File: config.mk
export PLATFORM = ihp-sg13g2
export DESIGN_NAME = lsu_align_flat
export DESIGN_NICKNAME = d
export VERILOG_FILES = /design/src/rtl/lsu_align_if.sv /design/src/rtl/lsu_align.sv /design/src/flat_wrapper.sv
export SDC_FILE = /design/constraint.sdc
export NUM_CORES = 1
export LEC_CHECK = 0
export BUFFER_PORTS_ARGS = -buffer_cell sg13g2_buf_2
export CORE_MARGIN = 20
export CORE_UTILIZATION = 61
export CTS_CLUSTER_SIZE = 6
export DETAILED_ROUTE_END_ITERATION = 16
export MAX_ROUTING_LAYER = Metal4
export PLACE_DENSITY = 0.89
export SLEW_MARGIN = 10
export SYNTH_ARGS = -nofsm -noshare
export SYNTH_HDL_FRONTEND = slang
export SYNTH_SLANG_ARGS = --single-unit
export TNS_END_PERCENT = 20
File: constraint.sdc
create_clock -name clk -period 2.5 [get_ports clk]
set_input_delay 0.25 -clock clk [delete_from_list [all_inputs] [get_ports clk]]
set_output_delay 0.25 -clock clk [all_outputs]
set_load 0.03 [all_outputs]
File: src/rtl/lsu_align_if.sv
// Bundle between the MEM-stage request/response and the dram port of lsu_align.
// slave = the alignment unit; master = whoever drives requests and models dram.
interface lsu_align_if;
  logic        req_valid;
  logic        req_ready;
  logic        req_write;
  logic [1:0]  req_size;
  logic        req_unsigned;
  logic [31:0] req_addr;
  logic [31:0] req_wdata;
  logic        rsp_valid;
  logic [31:0] rsp_rdata;
  logic        misaligned_err;
  logic        mem_we;
  logic [1:0]  mem_byte_access;
  logic [31:0] mem_addr;
  logic [31:0] mem_wdata;
  logic [31:0] mem_rdata;

  modport slave (
    input  req_valid, req_write, req_size, req_unsigned, req_addr, req_wdata, mem_rdata,
    output req_ready, rsp_valid, rsp_rdata, misaligned_err,
           mem_we, mem_byte_access, mem_addr, mem_wdata
  );

  modport master (
    output req_valid, req_write, req_size, req_unsigned, req_addr, req_wdata, mem_rdata,
    input  req_ready, rsp_valid, rsp_rdata, misaligned_err,
           mem_we, mem_byte_access, mem_addr, mem_wdata
  );
endinterface

File: src/rtl/lsu_align.sv
// Load/store alignment sequencer in front of a 32-bit, 1-cycle-read dram.
// Define LSU_MISALIGNED_EN to split misaligned accesses; otherwise they complete with misaligned_err.
module lsu_align (
  input  logic       clk,
  input  logic       rst_n,
  lsu_align_if.slave bus
);

  localparam logic [1:0] S_IDLE    = 2'd0;
  localparam logic [1:0] S_LD_LO   = 2'd1;
  localparam logic [1:0] S_LD_HI   = 2'd2;
  localparam logic [1:0] S_ST_BYTE = 2'd3;

`ifdef LSU_MISALIGNED_EN
  localparam logic MIS_EN = 1'b1;
`else
  localparam logic MIS_EN = 1'b0;
`endif

  logic [1:0]  r_state;
  logic [31:0] r_addr;
  logic [31:0] r_wdata;
  logic [31:0] r_lo;
  logic [1:0]  r_size;
  logic [1:0]  r_idx;
  logic        r_unsigned;
  logic        r_cross;

  logic [1:0]  w_next;
  logic [1:0]  w_off;
  logic [2:0]  w_nbytes;
  logic        w_mis;
  logic        w_cross;
  logic [31:0] w_aligned;
  logic [31:0] w_hi_addr;
  logic [4:0]  w_shamt;
  logic [31:0] w_lo_data;
  logic [31:0] w_merged;
  logic [1:0]  w_last;

  logic        w_ready;
  logic        w_rsp_valid;
  logic [31:0] w_rdata;
  logic        w_err;
  logic        w_we;
  logic [1:0]  w_ba;
  logic [31:0] w_addr;
  logic [31:0] w_wdata;

  function automatic logic [31:0] extend(input logic [31:0] d, input logic [1:0] size,
                                         input logic uns);
    case (size)
      2'b00:   return {{24{~uns & d[7]}}, d[7:0]};
      2'b01:   return {{16{~uns & d[15]}}, d[15:0]};
      default: return d;
    endcase
  endfunction

  // dram ByteAccess encoding differs from req_size: 00 word, 01 byte, 10 half.
  function automatic logic [1:0] byte_access(input logic [1:0] size);
    case (size)
      2'b00:   return 2'b01;
      2'b01:   return 2'b10;
      default: return 2'b00;
    endcase
  endfunction

  assign w_off = bus.req_addr[1:0];

  always_comb begin
    case (bus.req_size)
      2'b00:   w_nbytes = 3'd1;
      2'b01:   w_nbytes = 3'd2;
      default: w_nbytes = 3'd4;
    endcase
  end

  assign w_mis   = ((bus.req_size == 2'b01) && w_off[0]) || (bus.req_size[1] && (w_off != 2'b00));
  assign w_cross = ({1'b0, w_off} + w_nbytes) > 3'd4;

  assign w_aligned = {r_addr[31:2], 2'b00};
  assign w_hi_addr = w_aligned + 32'd4;
  assign w_shamt   = {r_addr[1:0], 3'b000};
  assign w_lo_data = bus.mem_rdata >> w_shamt;
  assign w_merged  = 32'({bus.mem_rdata, r_lo} >> w_shamt);
  assign w_last    = (r_size == 2'b00) ? 2'd0 : (r_size == 2'b01) ? 2'd1 : 2'd3;

  // NOTE: every output of this block gets a default first, so no path leaves a latch.
  always_comb begin
    w_next      = r_state;
    w_ready     = 1'b0;
    w_rsp_valid = 1'b0;
    w_rdata     = '0;
    w_err       = 1'b0;
    w_we        = 1'b0;
    w_ba        = 2'b00;
    w_addr      = {bus.req_addr[31:2], 2'b00};
    w_wdata     = '0;
    case (r_state)
      S_IDLE: begin
        w_ready = 1'b1;
        if (bus.req_valid) begin
          if (w_mis && !MIS_EN) begin
            w_rsp_valid = 1'b1;
            w_err       = 1'b1;
          end else if (bus.req_write) begin
            w_we   = 1'b1;
            w_addr = bus.req_addr;
            if (w_mis) begin
              w_ba    = 2'b01;
              w_wdata = {24'd0, bus.req_wdata[7:0]};
              w_next  = S_ST_BYTE;
            end else begin
              w_ba        = byte_access(bus.req_size);
              w_wdata     = bus.req_wdata;
              w_rsp_valid = 1'b1;
            end
          end else begin
            w_next = S_LD_LO;
          end
        end
      end
      S_LD_LO: begin
        if (r_cross) begin
          w_addr = w_hi_addr;
          w_next = S_LD_HI;
        end else begin
          w_addr      = w_aligned;
          w_rsp_valid = 1'b1;
          w_rdata     = extend(w_lo_data, r_size, r_unsigned);
          w_next      = S_IDLE;
        end
      end
      S_LD_HI: begin
        w_addr      = w_hi_addr;
        w_rsp_valid = 1'b1;
        w_rdata     = extend(w_merged, r_size, r_unsigned);
        w_next      = S_IDLE;
      end
      default: begin
        w_we    = 1'b1;
        w_addr  = r_addr + {30'd0, r_idx};
        w_ba    = 2'b01;
        w_wdata = {24'd0, r_wdata[{r_idx, 3'b000} +: 8]};
        if (r_idx == w_last) begin
          w_rsp_valid = 1'b1;
          w_next      = S_IDLE;
        end
      end
    endcase
  end

  // Everything is forced to zero while reset is held, including the combinational IDLE path.
  assign bus.req_ready       = rst_n & w_ready;
  assign bus.rsp_valid       = rst_n & w_rsp_valid;
  assign bus.rsp_rdata       = rst_n ? w_rdata : '0;
  assign bus.misaligned_err  = rst_n & w_err;
  assign bus.mem_we          = rst_n & w_we;
  assign bus.mem_byte_access = rst_n ? w_ba : 2'b00;
  assign bus.mem_addr        = rst_n ? w_addr : '0;
  assign bus.mem_wdata       = rst_n ? w_wdata : '0;

  // NOTE: state uses non-blocking assignments only; every register, lo_q included, is reset.
  always_ff @(posedge clk or negedge rst_n) begin
    if (!rst_n) begin
      r_state    <= S_IDLE;
      r_addr     <= '0;
      r_wdata    <= '0;
      r_lo       <= '0;
      r_size     <= 2'b00;
      r_idx      <= 2'd0;
      r_unsigned <= 1'b0;
      r_cross    <= 1'b0;
    end else begin
      r_state <= w_next;
      if (r_state == S_IDLE && bus.req_valid) begin
        r_addr     <= bus.req_addr;
        r_wdata    <= bus.req_wdata;
        r_size     <= bus.req_size;
        r_unsigned <= bus.req_unsigned;
        r_cross    <= w_cross;
        r_idx      <= 2'd1;
      end else if (r_state == S_ST_BYTE) begin
        r_idx <= r_idx + 2'd1;
      end
      if (r_state == S_LD_LO && r_cross) begin
        r_lo <= bus.mem_rdata;
      end
    end
  end

endmodule

File: src/flat_wrapper.sv
// flat-port wrapper written by rule: the top's interface ports become plain ports
module lsu_align_flat 
  (clk, rst_n, bus_req_valid, bus_req_write, bus_req_size, bus_req_unsigned, bus_req_addr, bus_req_wdata, bus_mem_rdata, bus_req_ready, bus_rsp_valid, bus_rsp_rdata, bus_misaligned_err, bus_mem_we, bus_mem_byte_access, bus_mem_addr, bus_mem_wdata);
  lsu_align_if bus_i ();
  input  logic clk;
  input  logic rst_n;
  input wire logic [$bits(bus_i.req_valid)-1:0] bus_req_valid;
  input wire logic [$bits(bus_i.req_write)-1:0] bus_req_write;
  input wire logic [$bits(bus_i.req_size)-1:0] bus_req_size;
  input wire logic [$bits(bus_i.req_unsigned)-1:0] bus_req_unsigned;
  input wire logic [$bits(bus_i.req_addr)-1:0] bus_req_addr;
  input wire logic [$bits(bus_i.req_wdata)-1:0] bus_req_wdata;
  input wire logic [$bits(bus_i.mem_rdata)-1:0] bus_mem_rdata;
  output wire logic [$bits(bus_i.req_ready)-1:0] bus_req_ready;
  output wire logic [$bits(bus_i.rsp_valid)-1:0] bus_rsp_valid;
  output wire logic [$bits(bus_i.rsp_rdata)-1:0] bus_rsp_rdata;
  output wire logic [$bits(bus_i.misaligned_err)-1:0] bus_misaligned_err;
  output wire logic [$bits(bus_i.mem_we)-1:0] bus_mem_we;
  output wire logic [$bits(bus_i.mem_byte_access)-1:0] bus_mem_byte_access;
  output wire logic [$bits(bus_i.mem_addr)-1:0] bus_mem_addr;
  output wire logic [$bits(bus_i.mem_wdata)-1:0] bus_mem_wdata;
  assign bus_i.req_valid = bus_req_valid;
  assign bus_i.req_write = bus_req_write;
  assign bus_i.req_size = bus_req_size;
  assign bus_i.req_unsigned = bus_req_unsigned;
  assign bus_i.req_addr = bus_req_addr;
  assign bus_i.req_wdata = bus_req_wdata;
  assign bus_i.mem_rdata = bus_mem_rdata;
  assign bus_req_ready = bus_i.req_ready;
  assign bus_rsp_valid = bus_i.rsp_valid;
  assign bus_rsp_rdata = bus_i.rsp_rdata;
  assign bus_misaligned_err = bus_i.misaligned_err;
  assign bus_mem_we = bus_i.mem_we;
  assign bus_mem_byte_access = bus_i.mem_byte_access;
  assign bus_mem_addr = bus_i.mem_addr;
  assign bus_mem_wdata = bus_i.mem_wdata;
  lsu_align u_core (.clk(clk), .rst_n(rst_n), .bus(bus_i));
endmodule
File: ihp-sg13g2_excerpts/config.mk
# From ihp-sg13g2/config.mk (excerpt)
# A value set with ?= is a default, which the design's own settings replace.
export DONT_USE_CELLS += \
sg13g2_lgcp_1 \
sg13g2_sighold \
sg13g2_slgcp_1 \
sg13g2_dfrbp_2
export CORE_MARGIN ?= 17.5
export PLACE_DENSITY ?= 0.65
export MIN_ROUTING_LAYER    ?= Metal2
export MAX_ROUTING_LAYER    ?= Metal5
File: ihp-sg13g2_excerpts/tech.lef
# From ihp-sg13g2/lef/sg13g2_tech.lef (excerpt)
LAYER Metal1
  TYPE ROUTING ;
  DIRECTION HORIZONTAL ;
  PITCH 0.42 ;
  WIDTH 0.16 ;
END Metal1
LAYER Metal2
  TYPE ROUTING ;
  DIRECTION VERTICAL ;
  PITCH 0.48 ;
  WIDTH 0.20 ;
END Metal2
LAYER Metal3
  TYPE ROUTING ;
  DIRECTION HORIZONTAL ;
  PITCH 0.42 ;
  WIDTH 0.20 ;
END Metal3
LAYER Metal4
  TYPE ROUTING ;
  DIRECTION VERTICAL ;
  PITCH 0.48 ;
  WIDTH 0.20 ;
END Metal4
LAYER Metal5
  TYPE ROUTING ;
  DIRECTION HORIZONTAL ;
  PITCH 0.42 ;
  WIDTH 0.20 ;
END Metal5
# From ihp-sg13g2/lef/sg13g2_stdcell.lef (excerpt)
SITE CoreSite
  CLASS CORE ;
  SIZE 0.48 BY 3.78 ;
END CoreSite
File: ihp-sg13g2_excerpts/setRC.tcl
# From ihp-sg13g2/setRC.tcl (excerpt)
# Resistance in kohm and capacitance in pF, per um of wire. Final timing uses extracted values instead.
set_layer_rc -layer Metal2 -resistance 2.53519E-03 -capacitance 1.69121E-04
set_layer_rc -layer Metal3 -resistance 1.54329E-03 -capacitance 1.82832E-04
set_layer_rc -layer Metal4 -resistance 6.31424E-04 -capacitance 1.66454E-04
set_layer_rc -layer Metal5 -resistance 6.84051E-04 -capacitance 8.57431E-05
set_wire_rc -signal -resistance 2.07259E-03 -capacitance 1.73072E-04
set_wire_rc -clock -resistance 2.48603E-03 -capacitance 1.44812E-04
File: ihp-sg13g2_excerpts/cells.lib
/* Parts of the Liberty data used for synthesis and timing (excerpt, values as in the source). It
   holds, for a selection of cell families, the type with the most total area after synthesis (run
   1). Some cells of the worst setup path after synthesis (run 1) are included. Some of that path's
   arcs have their delay table, with only the index points near the path's slews and loads. Of an
   arc's conditions, only those that set its delay on the path are kept. Everything else is left
   out. */
/* ihp-sg13g2/lib/sg13g2_stdcell_typ_1p20V_25C.lib */
library (sg13g2_stdcell_typ_1p20V_25C) {
  delay_model : table_lookup;
  capacitive_load_unit (1,pf);
  leakage_power_unit : "1pW";
  time_unit : "1ns";
  voltage_unit : "1V";
  nom_temperature : 25;
  nom_voltage : 1.2;
  operating_conditions (sg13g2_stdcell_typ_1p20V_25C) {
    process : 1;
    temperature : 25;
    voltage : 1.2;
  }
  lu_table_template (TIMING_DELAY_7x7ds1) {
    variable_1 : input_net_transition;
    variable_2 : total_output_net_capacitance;
  }
  cell (sg13g2_a21oi_1) {
    area : 9.072;
    cell_leakage_power : 114.477;
    pin (Y) {
      direction : "output";
      function : "!((A1*A2)+B1)";
      max_capacitance : 0.3;
    }
    pin (A1) {
      direction : "input";
      capacitance : 0.00301392;
    }
    pin (A2) {
      direction : "input";
      capacitance : 0.00304949;
    }
    pin (B1) {
      direction : "input";
      capacitance : 0.00287829;
    }
  }
  cell (sg13g2_a221oi_1) {
    area : 14.5152;
    pin (Y) {
      direction : "output";
      function : "!((A1*A2)+(B1*B2)+C1)";
      max_capacitance : 0.3;
      timing () {
        related_pin : "A1";
        timing_sense : negative_unate;
        timing_type : combinational;
        when : "(A2 * B1 * !B2 * !C1)";
        cell_rise (TIMING_DELAY_7x7ds1) {
          index_1 ("0.0186, 0.0966, 0.174");
          index_2 ("0.0234, 0.039");
          values ( \
            "0.30735, 0.444921", \
            "0.3378, 0.475713", \
            "0.360753, 0.498959" \
          );
        }
      }
    }
    pin (A1) {
      direction : "input";
      capacitance : 0.00296655;
    }
    pin (A2) {
      direction : "input";
      capacitance : 0.00300247;
    }
    pin (B1) {
      direction : "input";
      capacitance : 0.00292453;
    }
    pin (B2) {
      direction : "input";
      capacitance : 0.00302059;
    }
    pin (C1) {
      direction : "input";
      capacitance : 0.0028559;
    }
  }
  cell (sg13g2_and2_1) {
    area : 9.072;
    cell_leakage_power : 137.61;
    pin (X) {
      direction : "output";
      function : "(A*B)";
      max_capacitance : 0.3;
    }
    pin (A) {
      direction : "input";
      capacitance : 0.00254256;
    }
    pin (B) {
      direction : "input";
      capacitance : 0.00253612;
    }
  }
  cell (sg13g2_buf_8) {
    area : 23.5872;
    pin (X) {
      direction : "output";
      function : "A";
      max_capacitance : 2.4;
      timing () {
        related_pin : "A";
        timing_sense : positive_unate;
        timing_type : combinational;
        cell_rise (TIMING_DELAY_7x7ds1) {
          index_1 ("0.0186, 0.0966");
          index_2 ("0.001, 0.1872");
          values ( \
            "0.0558704, 0.128711", \
            "0.0936785, 0.167695" \
          );
        }
      }
    }
    pin (A) {
      direction : "input";
      capacitance : 0.00856578;
    }
  }
  cell (sg13g2_dfrbpq_1) {
    area : 48.9888;
    cell_leakage_power : 510.516;
    pin (Q) {
      direction : "output";
      function : "IQ";
      max_capacitance : 0.3;
      timing () {
        related_pin : "CLK";
        timing_sense : non_unate;
        timing_type : rising_edge;
        cell_rise (TIMING_DELAY_7x7ds1) {
          index_1 ("0.0186, 0.0966, 0.174");
          index_2 ("0.001, 0.0234");
          values ( \
            "0.156312, 0.221556", \
            "0.193883, 0.259702", \
            "0.219552, 0.28525" \
          );
        }
      }
    }
    pin (CLK) {
      direction : "input";
      capacitance : 0.00276968;
    }
    pin (D) {
      direction : "input";
      capacitance : 0.00141962;
    }
    pin (RESET_B) {
      direction : "input";
      capacitance : 0.00508666;
    }
    ff (IQ,IQN) {
      clear : "RESET_B'";
      clocked_on : "CLK";
      next_state : "D";
    }
  }
  cell (sg13g2_mux2_1) {
    area : 18.144;
    cell_leakage_power : 246.339;
    pin (X) {
      direction : "output";
      function : "(!S*A0)+(S*A1)";
      max_capacitance : 0.3;
    }
    pin (A0) {
      direction : "input";
      capacitance : 0.00278055;
    }
    pin (A1) {
      direction : "input";
      capacitance : 0.00288461;
    }
    pin (S) {
      direction : "input";
      capacitance : 0.00505031;
    }
  }
  cell (sg13g2_nand3_1) {
    area : 9.072;
    pin (Y) {
      direction : "output";
      function : "!(A*B*C)";
      max_capacitance : 0.3;
      timing () {
        related_pin : "C";
        timing_sense : negative_unate;
        timing_type : combinational;
        cell_fall (TIMING_DELAY_7x7ds1) {
          index_1 ("0.0186, 0.0966, 0.174, 0.3294");
          index_2 ("0.001, 0.0234, 0.039");
          values ( \
            "0.0571511, 0.192513, 0.285443", \
            "0.0828929, 0.223763, 0.317191", \
            "0.099889, 0.250183, 0.344842", \
            "0.123249, 0.295429, 0.395541" \
          );
        }
      }
    }
    pin (A) {
      direction : "input";
      capacitance : 0.00287977;
    }
    pin (B) {
      direction : "input";
      capacitance : 0.00300949;
    }
    pin (C) {
      direction : "input";
      capacitance : 0.00297917;
    }
  }
  cell (sg13g2_nand4_1) {
    area : 10.8864;
    pin (Y) {
      direction : "output";
      function : "!(A*B*C*D)";
      max_capacitance : 0.3;
      timing () {
        related_pin : "C";
        timing_sense : negative_unate;
        timing_type : combinational;
        cell_fall (TIMING_DELAY_7x7ds1) {
          index_1 ("0.0186, 0.0966");
          index_2 ("0.001, 0.0234");
          values ( \
            "0.0791897, 0.257114", \
            "0.10484, 0.287102" \
          );
        }
      }
    }
    pin (A) {
      direction : "input";
      capacitance : 0.00287103;
    }
    pin (B) {
      direction : "input";
      capacitance : 0.00301034;
    }
    pin (C) {
      direction : "input";
      capacitance : 0.00302907;
    }
    pin (D) {
      direction : "input";
      capacitance : 0.00299934;
    }
  }
  cell (sg13g2_nor4_2) {
    area : 21.7728;
    pin (Y) {
      direction : "output";
      function : "!(A+B+C+D)";
      max_capacitance : 0.6;
      timing () {
        related_pin : "B";
        timing_sense : negative_unate;
        timing_type : combinational;
        cell_rise (TIMING_DELAY_7x7ds1) {
          index_1 ("0.0186, 0.0966, 0.174");
          index_2 ("0.001, 0.0468");
          values ( \
            "0.106402, 0.381209", \
            "0.131772, 0.407908", \
            "0.148284, 0.429142" \
          );
        }
      }
    }
    pin (A) {
      direction : "input";
      capacitance : 0.00575888;
    }
    pin (B) {
      direction : "input";
      capacitance : 0.00571716;
    }
    pin (C) {
      direction : "input";
      capacitance : 0.00567206;
    }
    pin (D) {
      direction : "input";
      capacitance : 0.00553397;
    }
  }
  cell (sg13g2_o21ai_1) {
    area : 9.072;
    cell_leakage_power : 126.64;
    pin (Y) {
      direction : "output";
      function : "!((A1+A2)*B1)";
      max_capacitance : 0.3;
    }
    pin (A1) {
      direction : "input";
      capacitance : 0.00337155;
    }
    pin (A2) {
      direction : "input";
      capacitance : 0.0033406;
    }
    pin (B1) {
      direction : "input";
      capacitance : 0.00320963;
    }
  }
  cell (sg13g2_or2_1) {
    area : 9.072;
    pin (X) {
      direction : "output";
      function : "(A+B)";
      max_capacitance : 0.3;
      timing () {
        related_pin : "B";
        timing_sense : positive_unate;
        timing_type : combinational;
        cell_fall (TIMING_DELAY_7x7ds1) {
          index_1 ("0.0966, 0.174, 0.3294");
          index_2 ("0.001, 0.0234, 0.039");
          values ( \
            "0.117977, 0.183621, 0.219802", \
            "0.140645, 0.207804, 0.244218", \
            "0.173712, 0.24389, 0.280525" \
          );
        }
      }
    }
    pin (A) {
      direction : "input";
      capacitance : 0.00246875;
    }
    pin (B) {
      direction : "input";
      capacitance : 0.00229712;
    }
  }
}
### Use of the excerpt's cells after synthesis (run 1)

Instances and area
* dfrbpq_1: count 104, total area 5094.8 sq um
* mux2_1: count 124, total area 2249.9 sq um
* a21oi_1: count 75, total area 680.4 sq um
* o21ai_1: count 58, total area 526.2 sq um
* and2_1: count 57, total area 517.1 sq um
* a221oi_1: count 27, total area 391.9 sq um
* nand3_1: count 35, total area 317.5 sq um
* buf_8: count 10, total area 235.9 sq um
* nand4_1: count 18, total area 196.0 sq um
* or2_1: count 15, total area 136.1 sq um
* nor4_2: count 3, total area 65.3 sq um
* other types (27): count 406, total area 4164.2 sq um
* total: count 932, total area 14575.3 sq um

### Worst setup path after synthesis (run 1), arc by arc

Ideal clock, no wire load.

* kind: register -> output
* clock arrival at the launching flip-flop: 0.0000 ns

Arc by arc
* dfrbpq_1: arc CLK->Q, edge in and out rise->rise, input transition 0.0000 ns, output load 0.0087 pF, cell delay 0.1698 ns, output arrival 0.1698 ns
* buf_8: arc A->X, edge in and out rise->rise, input transition 0.0467 ns, output load 0.0214 pF, cell delay 0.0776 ns, output arrival 0.2473 ns
* nand4_1: arc C->Y, edge in and out rise->fall, input transition 0.0255 ns, output load 0.0108 pF, cell delay 0.1598 ns, output arrival 0.4071 ns
* or2_1: arc B->X, edge in and out fall->fall, input transition 0.1586 ns, output load 0.0084 pF, cell delay 0.1583 ns, output arrival 0.5654 ns
* buf_8: arc A->X, edge in and out fall->fall, input transition 0.0470 ns, output load 0.0315 pF, cell delay 0.0874 ns, output arrival 0.6528 ns
* nor4_2: arc B->Y, edge in and out fall->rise, input transition 0.0282 ns, output load 0.0121 pF, cell delay 0.1763 ns, output arrival 0.8291 ns
* nand3_1: arc C->Y, edge in and out rise->fall, input transition 0.1629 ns, output load 0.0030 pF, cell delay 0.1107 ns, output arrival 0.9398 ns
* a221oi_1: arc A1->Y, edge in and out fall->rise, input transition 0.0610 ns, output load 0.0300 pF, cell delay 0.3822 ns, output arrival 1.3220 ns

* arrival: 1.3220 ns
* data required time: 2.2500 ns
* path slack: 0.9280 ns

==> summary.md, run 1 <==
| Metric | Value |
|---|---|
| Max-Cap Viols | 0 |
| Total GRT Usage | 16.5% |
| Failing checks | max-fanout violations |
| Final hold vios | 0 |
| Clock-pin slew of the registers on the worst-case setup and hold paths | 0.03 ns |
| Final clock skew | 0.00439 ns |
| Critical path origin | u_core.r_addr[0] |
| DRT Pass-1 Iters | 4 |
| Max-fanout violation count | 1 |
| CTS Buffer Depth | 2 |
| Largest net degree at the start of global routing | 17 |
| Static Leak | 510 nW |
| Yosys cell types | 38 |
| Rel. slew slack | 72.4% |
| Via Count | 8037 |
| Effective utilization at floorplan | 62.6% |
| Hold Startpoint | bus_req_addr[24] |
| Tmin final | 2.34 ns |
| Worst-path maximum fanout | 8 |
| Internal reg-to-reg setup slack | 0.58 ns |
| Pwr/cell area | 325 nW/µm² |
| # nets final | 1270 |
| Peak Freq | 428 MHz |
| Finish-stage setup viols | 0 |
| Final Cycle Share | 93.6% |
| FP Rows | 40 |
| Routability-driven placement congestion ratio | 0.754 |
| Drt wl/cell | 29.9 µm |
| # diodes | 0 |
| Core area | 23300 µm² |
| CP arrival | 2.09 ns |
| CTS sink cnt | 104 |
| Chip Width | 195 µm |
| DRT antenna net count | 0 |
| CTS H-tree depth | 4 |
| DRT Wirelength | 35.1 mm |
| Hold-fix buffers at CTS | 0 |
| Post-synthesis sequential area ratio | 35.0% |
| FF-to-FF path depth | 10 |
| Clk Latency, worst-skew pair | 0.29 ns |
| CP startpoint kind | flip-flop |
| Num CTS Buffers | 17 |
| Worst EP required | 2.25 ns |
| # DRC | 0 |
| HP Class | in2reg |
| Final core occ | 73.1% |
| Syn Nets | 1035 |
| Outcome | complete, but fails checks |
| Root Buffer Master | buf_8 |
| #FFs+latches synth | 104 |
| Initial antenna violation count | 0 |
| Worst r2r dst | u_core.r_addr[26] |
| YS warnings | 1 |
| Total Die Area | 37900 µm² |
| IO buf count | 204 |
| WS Path Type | reg2out |
| Hold slack final | 0.121 ns |
| Tapcell Cnt | 0 |
| First-pass GRT wire length | 54.1 mm |
| Synth Instances | 932 |
| Mapped Area | 14600 µm² |
| Worst R2R Start | u_core.r_state[1] |
| Grt ovf | 0 |
| HPWL Detailed | 28.0 mm |
| Final setup TNS | 0 ns |
| Layout cell share with drive strength beyond 1 | 20.6% |
| Vias in the first global route | 8018 |
| Unrepaired setup endpoints after global routing | no |
| Slew Viols, Final | 0 |
| CTS tree | done |
| Num ports | 205 |
| Avg Vias per Cell | 6.85 |
| Die height | 195 µm |
| Synth Area per Inst | 15.6 µm² |
| Area grow syn2layout | 16.9% |
| Slew @ Worst Pin | 0.693 ns |
| Max IR drop VDD | 6420 µV |
| CP endpoint | bus_rsp_rdata[10] |
| Crit end category | output pin |
| DR iter-0 viols | 633 |
## cells in the mapped netlist
master / n / area [µm²]
mux2_1: 124 / 2250
dfrbpq_1: 104 / 5090
a21oi_1: 75 / 680
nand2_1: 70 / 508
o21ai_1: 58 / 526
and2_1: 57 / 517
buf_1: 50 / 363
a22oi_1: 43 / 466
nand3_1: 35 / 318
buf_2: 34 / 308
inv_1: 31 / 169
nor2_1: 31 / 225
a221oi_1: 27 / 392
nor3_1: 21 / 191
nand2b_1: 20 / 181
nand4_1: 18 / 196
mux4_1: 16 / 610
a21o_1: 15 / 191
or2_1: 15 / 136
and3_1: 11 / 140
buf_8: 10 / 236
nor2b_1: 10 / 90.7
buf_4: 9 / 131
or3_1: 8 / 102
nor4_1: 7 / 76.2
and4_1: 6 / 87.1
nand3b_1: 6 / 76.2
xor2_1: 5 / 72.6
nor2_2: 3 / 32.7
nor4_2: 3 / 65.3
nand2_2: 2 / 21.8
nor3_2: 2 / 32.7
dlygate4sd2_1: 1 / 14.5
mux2_2: 1 / 20.0
nor2b_2: 1 / 12.7
or3_2: 1 / 14.5
or4_1: 1 / 14.5
xnor2_1: 1 / 14.5
## report_power, final
part / switching [W] / internal [W]
clock network: 0.000494 / 0.000966
registers: 0.000218 / 0.00269
logic: 0.000574 / 0.000586
total: 0.00129 / 0.00425
## layer usage
| layer | global-route usage [%] | up-vias | wire [µm] | share of wire [%] |
|---|---|---|---|---|
| Metal1 | - | 3927 | - | - |
| Metal2 | 28.7 | 3722 | 16700 | 48 |
| Metal3 | 19.6 | 388 | 16600 | 47 |
| Metal4 | 0.151 | 0 | 1830 | 5.2 |
| Metal5 | - | - | 0 | 0 |
## through the flow
step / instance area [µm²] / power [W] / worst slack, ns / instances
detailed placement: 16200 / 0.00406 / 0.480 / 1145
floorplan: 14600 / 0.00372 / 0.928 / 932
global route: 17000 / 0.00572 / 0.0379 / 1173
global placement: 16200 / 0.00401 / 0.544 / 1145
finish: 17000 / 0.00553 / 0.161 / 1173
CTS: 17000 / 0.00552 / 0.148 / 1170
## cell families (layout without fill, tap and decap cells)
family | count (synthesis) | count (layout) | synth area share, %
xor+xnor | 6 | 6 | 0.598
flops | 104 | 104 | 35.0
mux | 141 | 141 | 19.8
simple gates | 328 | 328 | 20.8
compound gates | 218 | 218 | 15.5
buf+inv | 135 | 376 | 8.38
## area by class of cell
class | count | area, µm²
clock buffers | 17 | 749
inverters | 31 | 169
repair buffers | 320 | 2720
fillers | 1057 | 6260
multi-input cells | 693 | 8260
flip-flops and latches | 104 | 5090
clock inverters | 8 | 43.5
## cells in the final DEF (no fill, tap or decap), drive strengths merged, types with 11 or more instances in the layout
cell	instances
nor3	23
a21o	15
o21ai	58
inv	39
buf	337
nand2	72
nor2b	11
nor2	34
mux2	125
a221oi	27
mux4	16
and3	11
nand4	18
and2	57
nand3	35
dfrbpq	104
nand2b	20
or2	15
a21oi	75
a22oi	43
## worst min path at each step
stage	to	cells past startpoint	slack, ns
after floorplan	u_core.r_wdata[15]	1	0.30
after global placement	u_core.r_wdata[9]	1	0.31
after detailed placement	u_core.r_wdata[2]	1	0.31
after CTS	u_core.r_addr[28]	3	0.11
after global routing	u_core.r_addr[24]	3	0.11
final	u_core.r_addr[24]	3	0.12
## critical path, cell delays in order, from the launching register on
cell and delay [ns]:
dfrbpq_1 0.25, buf_2 0.18, buf_1 0.16, buf_1 0.17, buf_1 0.17, buf_1 0.23
mux4_1 0.28, nand2_1 0.04, o21ai_1 0.06, nand2_1 0.05, a21oi_1 0.06, buf_2 0.13
## sequential cells by signal (all words and copies together) (netlist names)
signal and count:
u_core.r_size 2, u_core.r_idx 2, u_core.r_wdata 32, u_core.r_state 2, u_core.r_addr 32, u_core.r_lo 32, u_core.r_unsigned 1, u_core.r_cross 1
## what timing repair did
action,CTS,global route
resized for setup,0,1
setup buffers,0,3
setup endpoints to repair,0,9
No activity file was read; power rests on OpenSTA's default activity.
==> run 2: changes to the inputs <==
--- a/config.mk
+++ b/config.mk
@@ -5,6 +5,7 @@
 export SDC_FILE = /design/constraint.sdc
 export NUM_CORES = 1
 export LEC_CHECK = 0
+export ABC_AREA = 1
 export BUFFER_PORTS_ARGS = -buffer_cell sg13g2_buf_2
 export CORE_MARGIN = 20
 export CORE_UTILIZATION = 61
==> summary.md, run 2 <==
| Metric | Value |
|---|---|
| Outcome | complete, but fails checks (unchanged) |
| Failing checks | max-fanout violations (unchanged) |
| HP Class | in2reg (unchanged) |
| WL Metal3 | 16.4 mm (was 16.6 mm) |
| Effective utilization at floorplan | 63.5% (was 62.6%) |
| Tapcell Cnt | 0 (unchanged) |
| DR iter-0 viols | 880 (was 633) |
| Commonest non-fill, non-tap cells in the layout | 204 x buf_2, 193 x o21ai_1, 162 x nand2_1 (was 210 x buf_2, 124 x mux2_1, 109 x buf_1) |
| Clk Latency, worst-skew pair | 0.30 ns (was 0.29 ns) |
| CTS H-tree depth | 4 (unchanged) |
| Via Count | 8918 (was 8037) |
| Synth Area per Inst | 12.2 µm² (was 15.6 µm²) |
| # diodes | 0 (unchanged) |
| Regs by FF count | u_core.r_addr: 32 flops, u_core.r_lo: 32 flops, u_core.r_wdata: 32 flops (unchanged) |
| First-pass GRT wire length | 55.6 mm (was 54.1 mm) |
| Core area | 22500 µm² (was 23300 µm²) |
| CTS tree | done (unchanged) |
| Initial antenna violation count | 0 (unchanged) |
| Synth Instances | 1166 (was 932) |
| Finish-stage setup viols | 0 (unchanged) |
| Predominant post-synthesis flop cell | dfrbpq_1 (unchanged) |
| CTS Buffer Depth | 2 (unchanged) |
| DRT antenna net count | 0 (unchanged) |
| Tot Pwr | 0.00600 W (was 0.00553 W) |
| Crit end category | output pin (unchanged) |
| HPWL Detailed | 29.5 mm (was 28.0 mm) |
| YS warnings | 1 (unchanged) |
| Wl on Metal2 | 17.5 mm (was 16.7 mm) |
| Post-synthesis sequential area ratio | 35.7% (was 35.0%) |
| CTS sink cnt | 104 (unchanged) |
| Static Leak | 447 nW (was 510 nW) |
| Most numerous cell in the Yosys netlist | o21ai_1 (was mux2_1) |
| # nets final | 1528 (was 1270) |
| Slew @ Worst Pin | 0.405 ns (was 0.693 ns) |
| CP arrival | 2.09 ns (about the same) |
| FF-to-FF path depth | 10 (unchanged) |
| Top post-synthesis cells by area | dfrbpq_1 36%, o21ai_1 12%, nand2_1 8.2% (was dfrbpq_1 35%, mux2_1 15%, a21oi_1 4.7%) |
| # DRC | 0 (unchanged) |
| Top cell type's share of synthesized area | 35.7% (was 35.0%) |
| Syn Nets | 1269 (was 1035) |
| Routability-driven placement congestion ratio | 0.768 (was 0.754) |
| Worst R2R Start | u_core.r_state[1] (unchanged) |
| Total Die Area | 37200 µm² (was 37900 µm²) |
| Internal reg-to-reg setup slack | 0.65 ns (was 0.58 ns) |
| Largest net degree at the start of global routing | 17 (unchanged) |
| Worst r2r dst | u_core.r_addr[20] (was u_core.r_addr[26]) |
| Worst EP required | 2.25 ns (about the same) |
| Drt wl/cell | 25.4 µm (was 29.9 µm) |
| Rel. slew slack | 83.9% (was 72.4%) |
| Synth top cells by count | 193 x o21ai_1, 162 x nand2_1, 134 x inv_1 (was 124 x mux2_1, 104 x dfrbpq_1, 75 x a21oi_1) |
| Critical path origin | u_core.r_addr[0] (unchanged) |
| Tmin final | 2.34 ns (about the same) |
| Slew Viols, Final | 0 (unchanged) |
| Grt ovf | 0 (unchanged) |
| Avg Vias per Cell | 6.23 (was 6.85) |
| Layout cell share with drive strength beyond 1 | 18.4% (was 20.6%) |
| Final core occ | 75.7% (was 73.1%) |
| Clock-pin slew of the registers on the worst-case setup and hold paths | 0.03 ns (about the same) |
| Hold slack final | 0.118 ns (was 0.121 ns) |
| Max-fanout violation count | 1 (unchanged) |
| Mapped Area | 14300 µm² (was 14600 µm²) |
| IO buf count | 204 (unchanged) |
| Area of the multi-input gates | 7660 µm² (was 8260 µm²) |
| Root Buffer Master | buf_8 (unchanged) |
| DRT Wirelength | 36.3 mm (was 35.1 mm) |
| Peak Freq | 428 MHz (about the same) |
| Final setup TNS | 0 ns (unchanged) |
| Vias in the first global route | 8510 (was 8018) |
| Metal4 wire length | 2.40 mm (was 1.83 mm) |
| Die height | 193 µm (was 195 µm) |
| Num ports | 205 (unchanged) |
| WS Path Type | reg2out (unchanged) |
| FP Rows | 39 (was 40) |
| CP startpoint kind | flip-flop (unchanged) |
| Pwr/cell area | 352 nW/µm² (was 325 nW/µm²) |
| Dpl cell area | 16200 µm² (about the same) |
| Register Area | 5090 µm² (unchanged) |
| Area grow syn2layout | 19.4% (was 16.9%) |
| CP endpoint | bus_rsp_rdata[12] (was bus_rsp_rdata[10]) |
| Final clock skew | 0.00732 ns (was 0.00439 ns) |
| Final Cycle Share | 93.5% (was 93.6%) |
| #FFs+latches synth | 104 (unchanged) |
| Chip Width | 193 µm (was 195 µm) |
| Total GRT Usage | 17.8% (was 16.5%) |
| Worst-path maximum fanout | 8 (unchanged) |
| Dominant cell type by area after synthesis | dfrbpq_1 (unchanged) |
| # fillers | 1068 (was 1057) |
| Max IR drop VDD | 5120 µV (was 6420 µV) |
| Unrepaired setup endpoints after global routing | no (unchanged) |
| Yosys cell types | 33 (was 38) |
| Cell area after layout | 17000 µm² (about the same) |
| Max-Cap Viols | 0 (unchanged) |
| DRT Pass-1 Iters | 5 (was 4) |
| Num CTS Buffers | 17 (unchanged) |
| Leading cell type in the layout, fill and taps excluded | buf_2 (unchanged) |
| Final hold vios | 0 (unchanged) |
-- run 2: area by class of cell --
type                    instances  share of cell area [%]
clock buffers                  17                    4.40
multi-input cells             839                    45.0
repair buffers                321                    15.8
clock inverters                 8                   0.255
inverters                     142                    4.66
flip-flops and latches        104                    29.9
-- run 2: logic make-up (layout without fill, tap and decap cells) --
logic type      Yosys count  in the layout  synth area share [%]
simple gates            437            437                  25.1
compound gates          370            370                  24.6
buf+inv                 223            488                  10.7
flops                   104            104                  35.7
mux                      28             28                  3.56
xor+xnor                  4              4                 0.407
-- run 2: critical path, cell delays in order, from the launching register on --
cell	delay [ns]
dfrbpq_1	0.25
buf_1	0.19
buf_1	0.18
buf_1	0.18
buf_1	0.20
buf_1	0.17
nand2_1	0.08
o21ai_1	0.07
nor2_1	0.06
a22oi_1	0.08
a21o_1	0.14
a21oi_1	0.06
buf_2	0.13
-- run 2: timing repair --
action                                  4_1_cts  5_1_grt
gates resized for setup                       0        1
hold buffers                                  0        0
setup buffers                                 0        3
endpoints found under the setup margin        0        8
-- run 2: how the worst min path moves through the flow --
| stage | start | endpoint | slack, ns | depth (start not counted) |
|---|---|---|---|---|
| floorplan | u_core.r_lo[3] | u_core.r_lo[3] | 0.28 | 2 |
| global placement | u_core.r_wdata[15] | u_core.r_wdata[15] | 0.29 | 2 |
| detailed placement | u_core.r_lo[4] | u_core.r_lo[4] | 0.30 | 2 |
| CTS | bus_req_addr[20] | u_core.r_addr[20] | 0.10 | 3 |
| global route | bus_req_wdata[0] | u_core.r_wdata[0] | 0.09 | 3 |
| finish | bus_req_addr[20] | u_core.r_addr[20] | 0.12 | 3 |
-- run 2: power by group --
group | switching, W | internal [W] | total [W]
clock network | 0.000485 | 0.000968 | 0.00145
registers | 0.000221 | 0.00281 | 0.00304
logic | 0.000948 | 0.000566 | 0.00151
-- run 2: metal layers --
metal	part of all wire, %	vias up	global-route usage [%]
Metal5	0	-	-
Metal4	6.6	0	0.314
Metal3	45	424	20.7
Metal2	48	4030	31.4
Metal1	-	4464	-
-- run 2: metrics by stage --
stage / cells / setup slack, ns
finish: 1431 / 0.162
global route: 1431 / 0.00556
CTS: 1428 / 0.111
detailed placement: 1403 / 0.447
global placement: 1403 / 0.568
floorplan: 1166 / 0.964
==> run 3: changes to the inputs <==
--- a/config.mk
+++ b/config.mk
@@ -8,11 +8,12 @@
 export ABC_AREA = 1
 export BUFFER_PORTS_ARGS = -buffer_cell sg13g2_buf_2
 export CORE_MARGIN = 20
-export CORE_UTILIZATION = 61
+export CORE_UTILIZATION = 51
 export CTS_CLUSTER_SIZE = 6
 export DETAILED_ROUTE_END_ITERATION = 16
 export MAX_ROUTING_LAYER = Metal4
-export PLACE_DENSITY = 0.89
+export PLACE_DENSITY = 0.76
+export SETUP_SLACK_MARGIN = 0.05
 export SLEW_MARGIN = 10
 export SYNTH_ARGS = -nofsm -noshare
 export SYNTH_HDL_FRONTEND = slang
==> summary.md, run 3 (same netlist as run 2, synthesis figures left out) <==
| Metric | Value |
|---|---|
| CP Depth | 11 (was 12) |
| Worst EP required | 2.25 ns (about the same) |
| Worst r2r dst | u_core.r_addr[13] (was u_core.r_addr[20]) |
| Clock-pin slew of the registers on the worst-case setup and hold paths | 0.03 ns (about the same) |
| Max-Cap Viols | 0 (unchanged) |
| CTS tree | done (unchanged) |
| Avg Vias per Cell | 6.13 (was 6.23) |
| CP arrival | 2.03 ns (was 2.09 ns) |
| CTS sink cnt | 104 (unchanged) |
| Peak Freq | 438 MHz (was 428 MHz) |
| Initial antenna violation count | 0 (unchanged) |
| HPWL Detailed | 30.9 mm (was 29.5 mm) |
| CP Cell Sequence | inv_1, buf_1, nor2_1, a21o_1, inv_1, a22oi_1, nor2_1, buf_1, nor2_1, a21oi_1, buf_2 (was buf_1, buf_1, buf_1, buf_1, buf_1, nand2_1, o21ai_1, nor2_1, a22oi_1, a21o_1, a21oi_1, buf_2) |
| Static Leak | 716 nW (was 447 nW) |
| Failing checks | max-fanout violations (unchanged) |
| Rel. slew slack | 83.5% (was 83.9%) |
| Chip Width | 207 µm (was 193 µm) |
| Final setup TNS | 0 ns (unchanged) |
| Total Die Area | 43000 µm² (was 37200 µm²) |
| Slew Viols, Final | 0 (unchanged) |
| FF-to-FF path depth | 9 (was 10) |
| Worst hold stages | 3 (unchanged) |
| WS Path Type | reg2out (unchanged) |
| Vias in the first global route | 8844 (was 8510) |
| CP endpoint | bus_rsp_rdata[21] (was bus_rsp_rdata[12]) |
| Num ports | 205 (unchanged) |
| Cell area after layout | 17000 µm² (about the same) |
| Max-fanout violation count | 1 (unchanged) |
| Final core occ | 62.7% (was 75.7%) |
| Post-CTS Setup Bufs | 0 (unchanged) |
| Die height | 207 µm (was 193 µm) |
| Final hold vios | 0 (unchanged) |
| # diodes | 0 (unchanged) |
| DR iter-0 viols | 570 (was 880) |
| # fillers | 1541 (was 1068) |
| Tmin final | 2.28 ns (was 2.34 ns) |
| Unrepaired setup endpoints after global routing | no (unchanged) |
| Effective utilization at floorplan | 52.6% (was 63.5%) |
| Dpl ws | 0.544 ns (was 0.447 ns) |
| Routability-driven placement congestion ratio | 0.757 (was 0.768) |
| Num CTS Buffers | 17 (unchanged) |
| Final WS setup | 0.218 ns (was 0.162 ns) |
| Pwr/cell area | 352 nW/µm² (about the same) |
| Slew @ Worst Pin | 0.413 ns (was 0.405 ns) |
| Clk Latency, worst-skew pair | 0.30 ns (about the same) |
| First-pass GRT wire length | 58.0 mm (was 55.6 mm) |
| Max IR drop VDD | 6790 µV (was 5120 µV) |
| Area grow syn2layout | 19.2% (was 19.4%) |
| # nets final | 1525 (was 1528) |
| CP startpoint kind | flip-flop (unchanged) |
| Finish-stage setup viols | 0 (unchanged) |
| HP Class | in2reg (unchanged) |
| Root Buffer Master | buf_8 (unchanged) |
| IO buf count | 204 (unchanged) |
| Total GRT Usage | 16.1% (was 17.8%) |
| DRT Pass-1 Iters | 4 (was 5) |
| # DRC | 0 (unchanged) |
| CP max stage cell | nor2_1 (was dfrbpq_1) |
| CTS Buffer Depth | 2 (unchanged) |
| Commonest non-fill, non-tap cells in the layout | 205 x buf_2, 193 x o21ai_1, 162 x nand2_1 (was 204 x buf_2, 193 x o21ai_1, 162 x nand2_1) |
| Outcome | complete, but fails checks (unchanged) |
| Finished Layout Cells | 1428 (was 1431) |
| CP max stage delay | 0.27 ns (was 0.25 ns) |
| Leading cell type in the layout, fill and taps excluded | buf_2 (unchanged) |
| DRT Wirelength | 37.7 mm (was 36.3 mm) |
| Worst-path maximum fanout | 7 (was 8) |
| FP Rows | 43 (was 39) |
| Largest net degree at the start of global routing | 17 (unchanged) |
| Tapcell Cnt | 0 (unchanged) |
| Internal reg-to-reg setup slack | 0.73 ns (was 0.65 ns) |
| Worst R2R Start | u_core.r_state[1] (unchanged) |
| Grt ovf | 0 (unchanged) |
| Via Count | 8754 (was 8918) |
| Critical path origin | u_core.r_addr[1] (was u_core.r_addr[0]) |
| CTS H-tree depth | 4 (unchanged) |
| Regs by FF count | u_core.r_addr: 32 flops, u_core.r_lo: 32 flops, u_core.r_wdata: 32 flops (unchanged) |
| Final Cycle Share | 91.3% (was 93.5%) |
| Final clock skew | 0.00623 ns (was 0.00732 ns) |
| Largest delay share family, worst path | buffers and inverters (unchanged) |
| Drt wl/cell | 26.4 µm (was 25.4 µm) |
| Cell count after placement | 1403 (unchanged) |
| Area of the multi-input gates | 7660 µm² (unchanged) |
| Register Area | 5090 µm² (unchanged) |
| DRT antenna net count | 0 (unchanged) |
| Layout cell share with drive strength beyond 1 | 18.6% (was 18.4%) |
| WP buf/inv | 5 (was 6) |
| Dpl cell area | 16200 µm² (about the same) |
| Crit path top cell by count | nor2_1 (was buf_1) |
| Core area | 27200 µm² (was 22500 µm²) |
| Crit end category | output pin (unchanged) |
| Hold-fix buffers at CTS | 0 (unchanged) |
-- run 3: how the worst min path moves through the flow --
| stage | startpoint | endpoint | slack, ns |
|---|---|---|---|
| floorplan | u_core.r_lo[3] | u_core.r_lo[3] | 0.28 |
| global placement | u_core.r_lo[1] | u_core.r_lo[1] | 0.29 |
| detailed placement | u_core.r_lo[6] | u_core.r_lo[6] | 0.30 |
| CTS | bus_req_wdata[2] | u_core.r_wdata[2] | 0.1 |
| global route | bus_req_wdata[1] | u_core.r_wdata[1] | 0.09 |
| finish | bus_req_wdata[6] | u_core.r_wdata[6] | 0.12 |
-- run 3: area by class of cell --
cell class	count	share of cell area, %
multi-input cells	839	45.0
flip-flops and latches	104	29.9
repair buffers	318	15.7
inverters	142	4.67
clock buffers	17	4.40
clock inverters	8	0.256
-- run 3: metal layers --
metal,wire length [µm],up-vias,global-route usage (%)
Metal1,-,4465,-
Metal2,18300,3980,27.5
Metal3,17800,309,19.7
Metal4,1650,0,0.230
Metal5,0,-,-
-- run 3: worst min-delay path, stage by stage --
cell	delay [ns]
buf_2	0.06
nand2_1	0.04
o21ai_1	0.04
-- run 3: what timing repair did --
item	4_1_cts	5_1_grt
hold endpoints to repair	0	0
endpoints found under the setup margin	0	26
resized for setup	0	1
-- run 3: power breakdown --
group          internal (W)  switching [W]
clock network      0.000967       0.000488
registers           0.00281       0.000214
logic              0.000565       0.000942
total               0.00435        0.00164
-- run 3: stage by stage --
stage	hold slack [ns]	total power, W
after floorplan	0.281	0.00404
after global placement	0.292	0.00450
after detailed placement	0.296	0.00452
after CTS	0.0966	0.00600
after global routing	0.0905	0.00626
final	0.123	0.00599
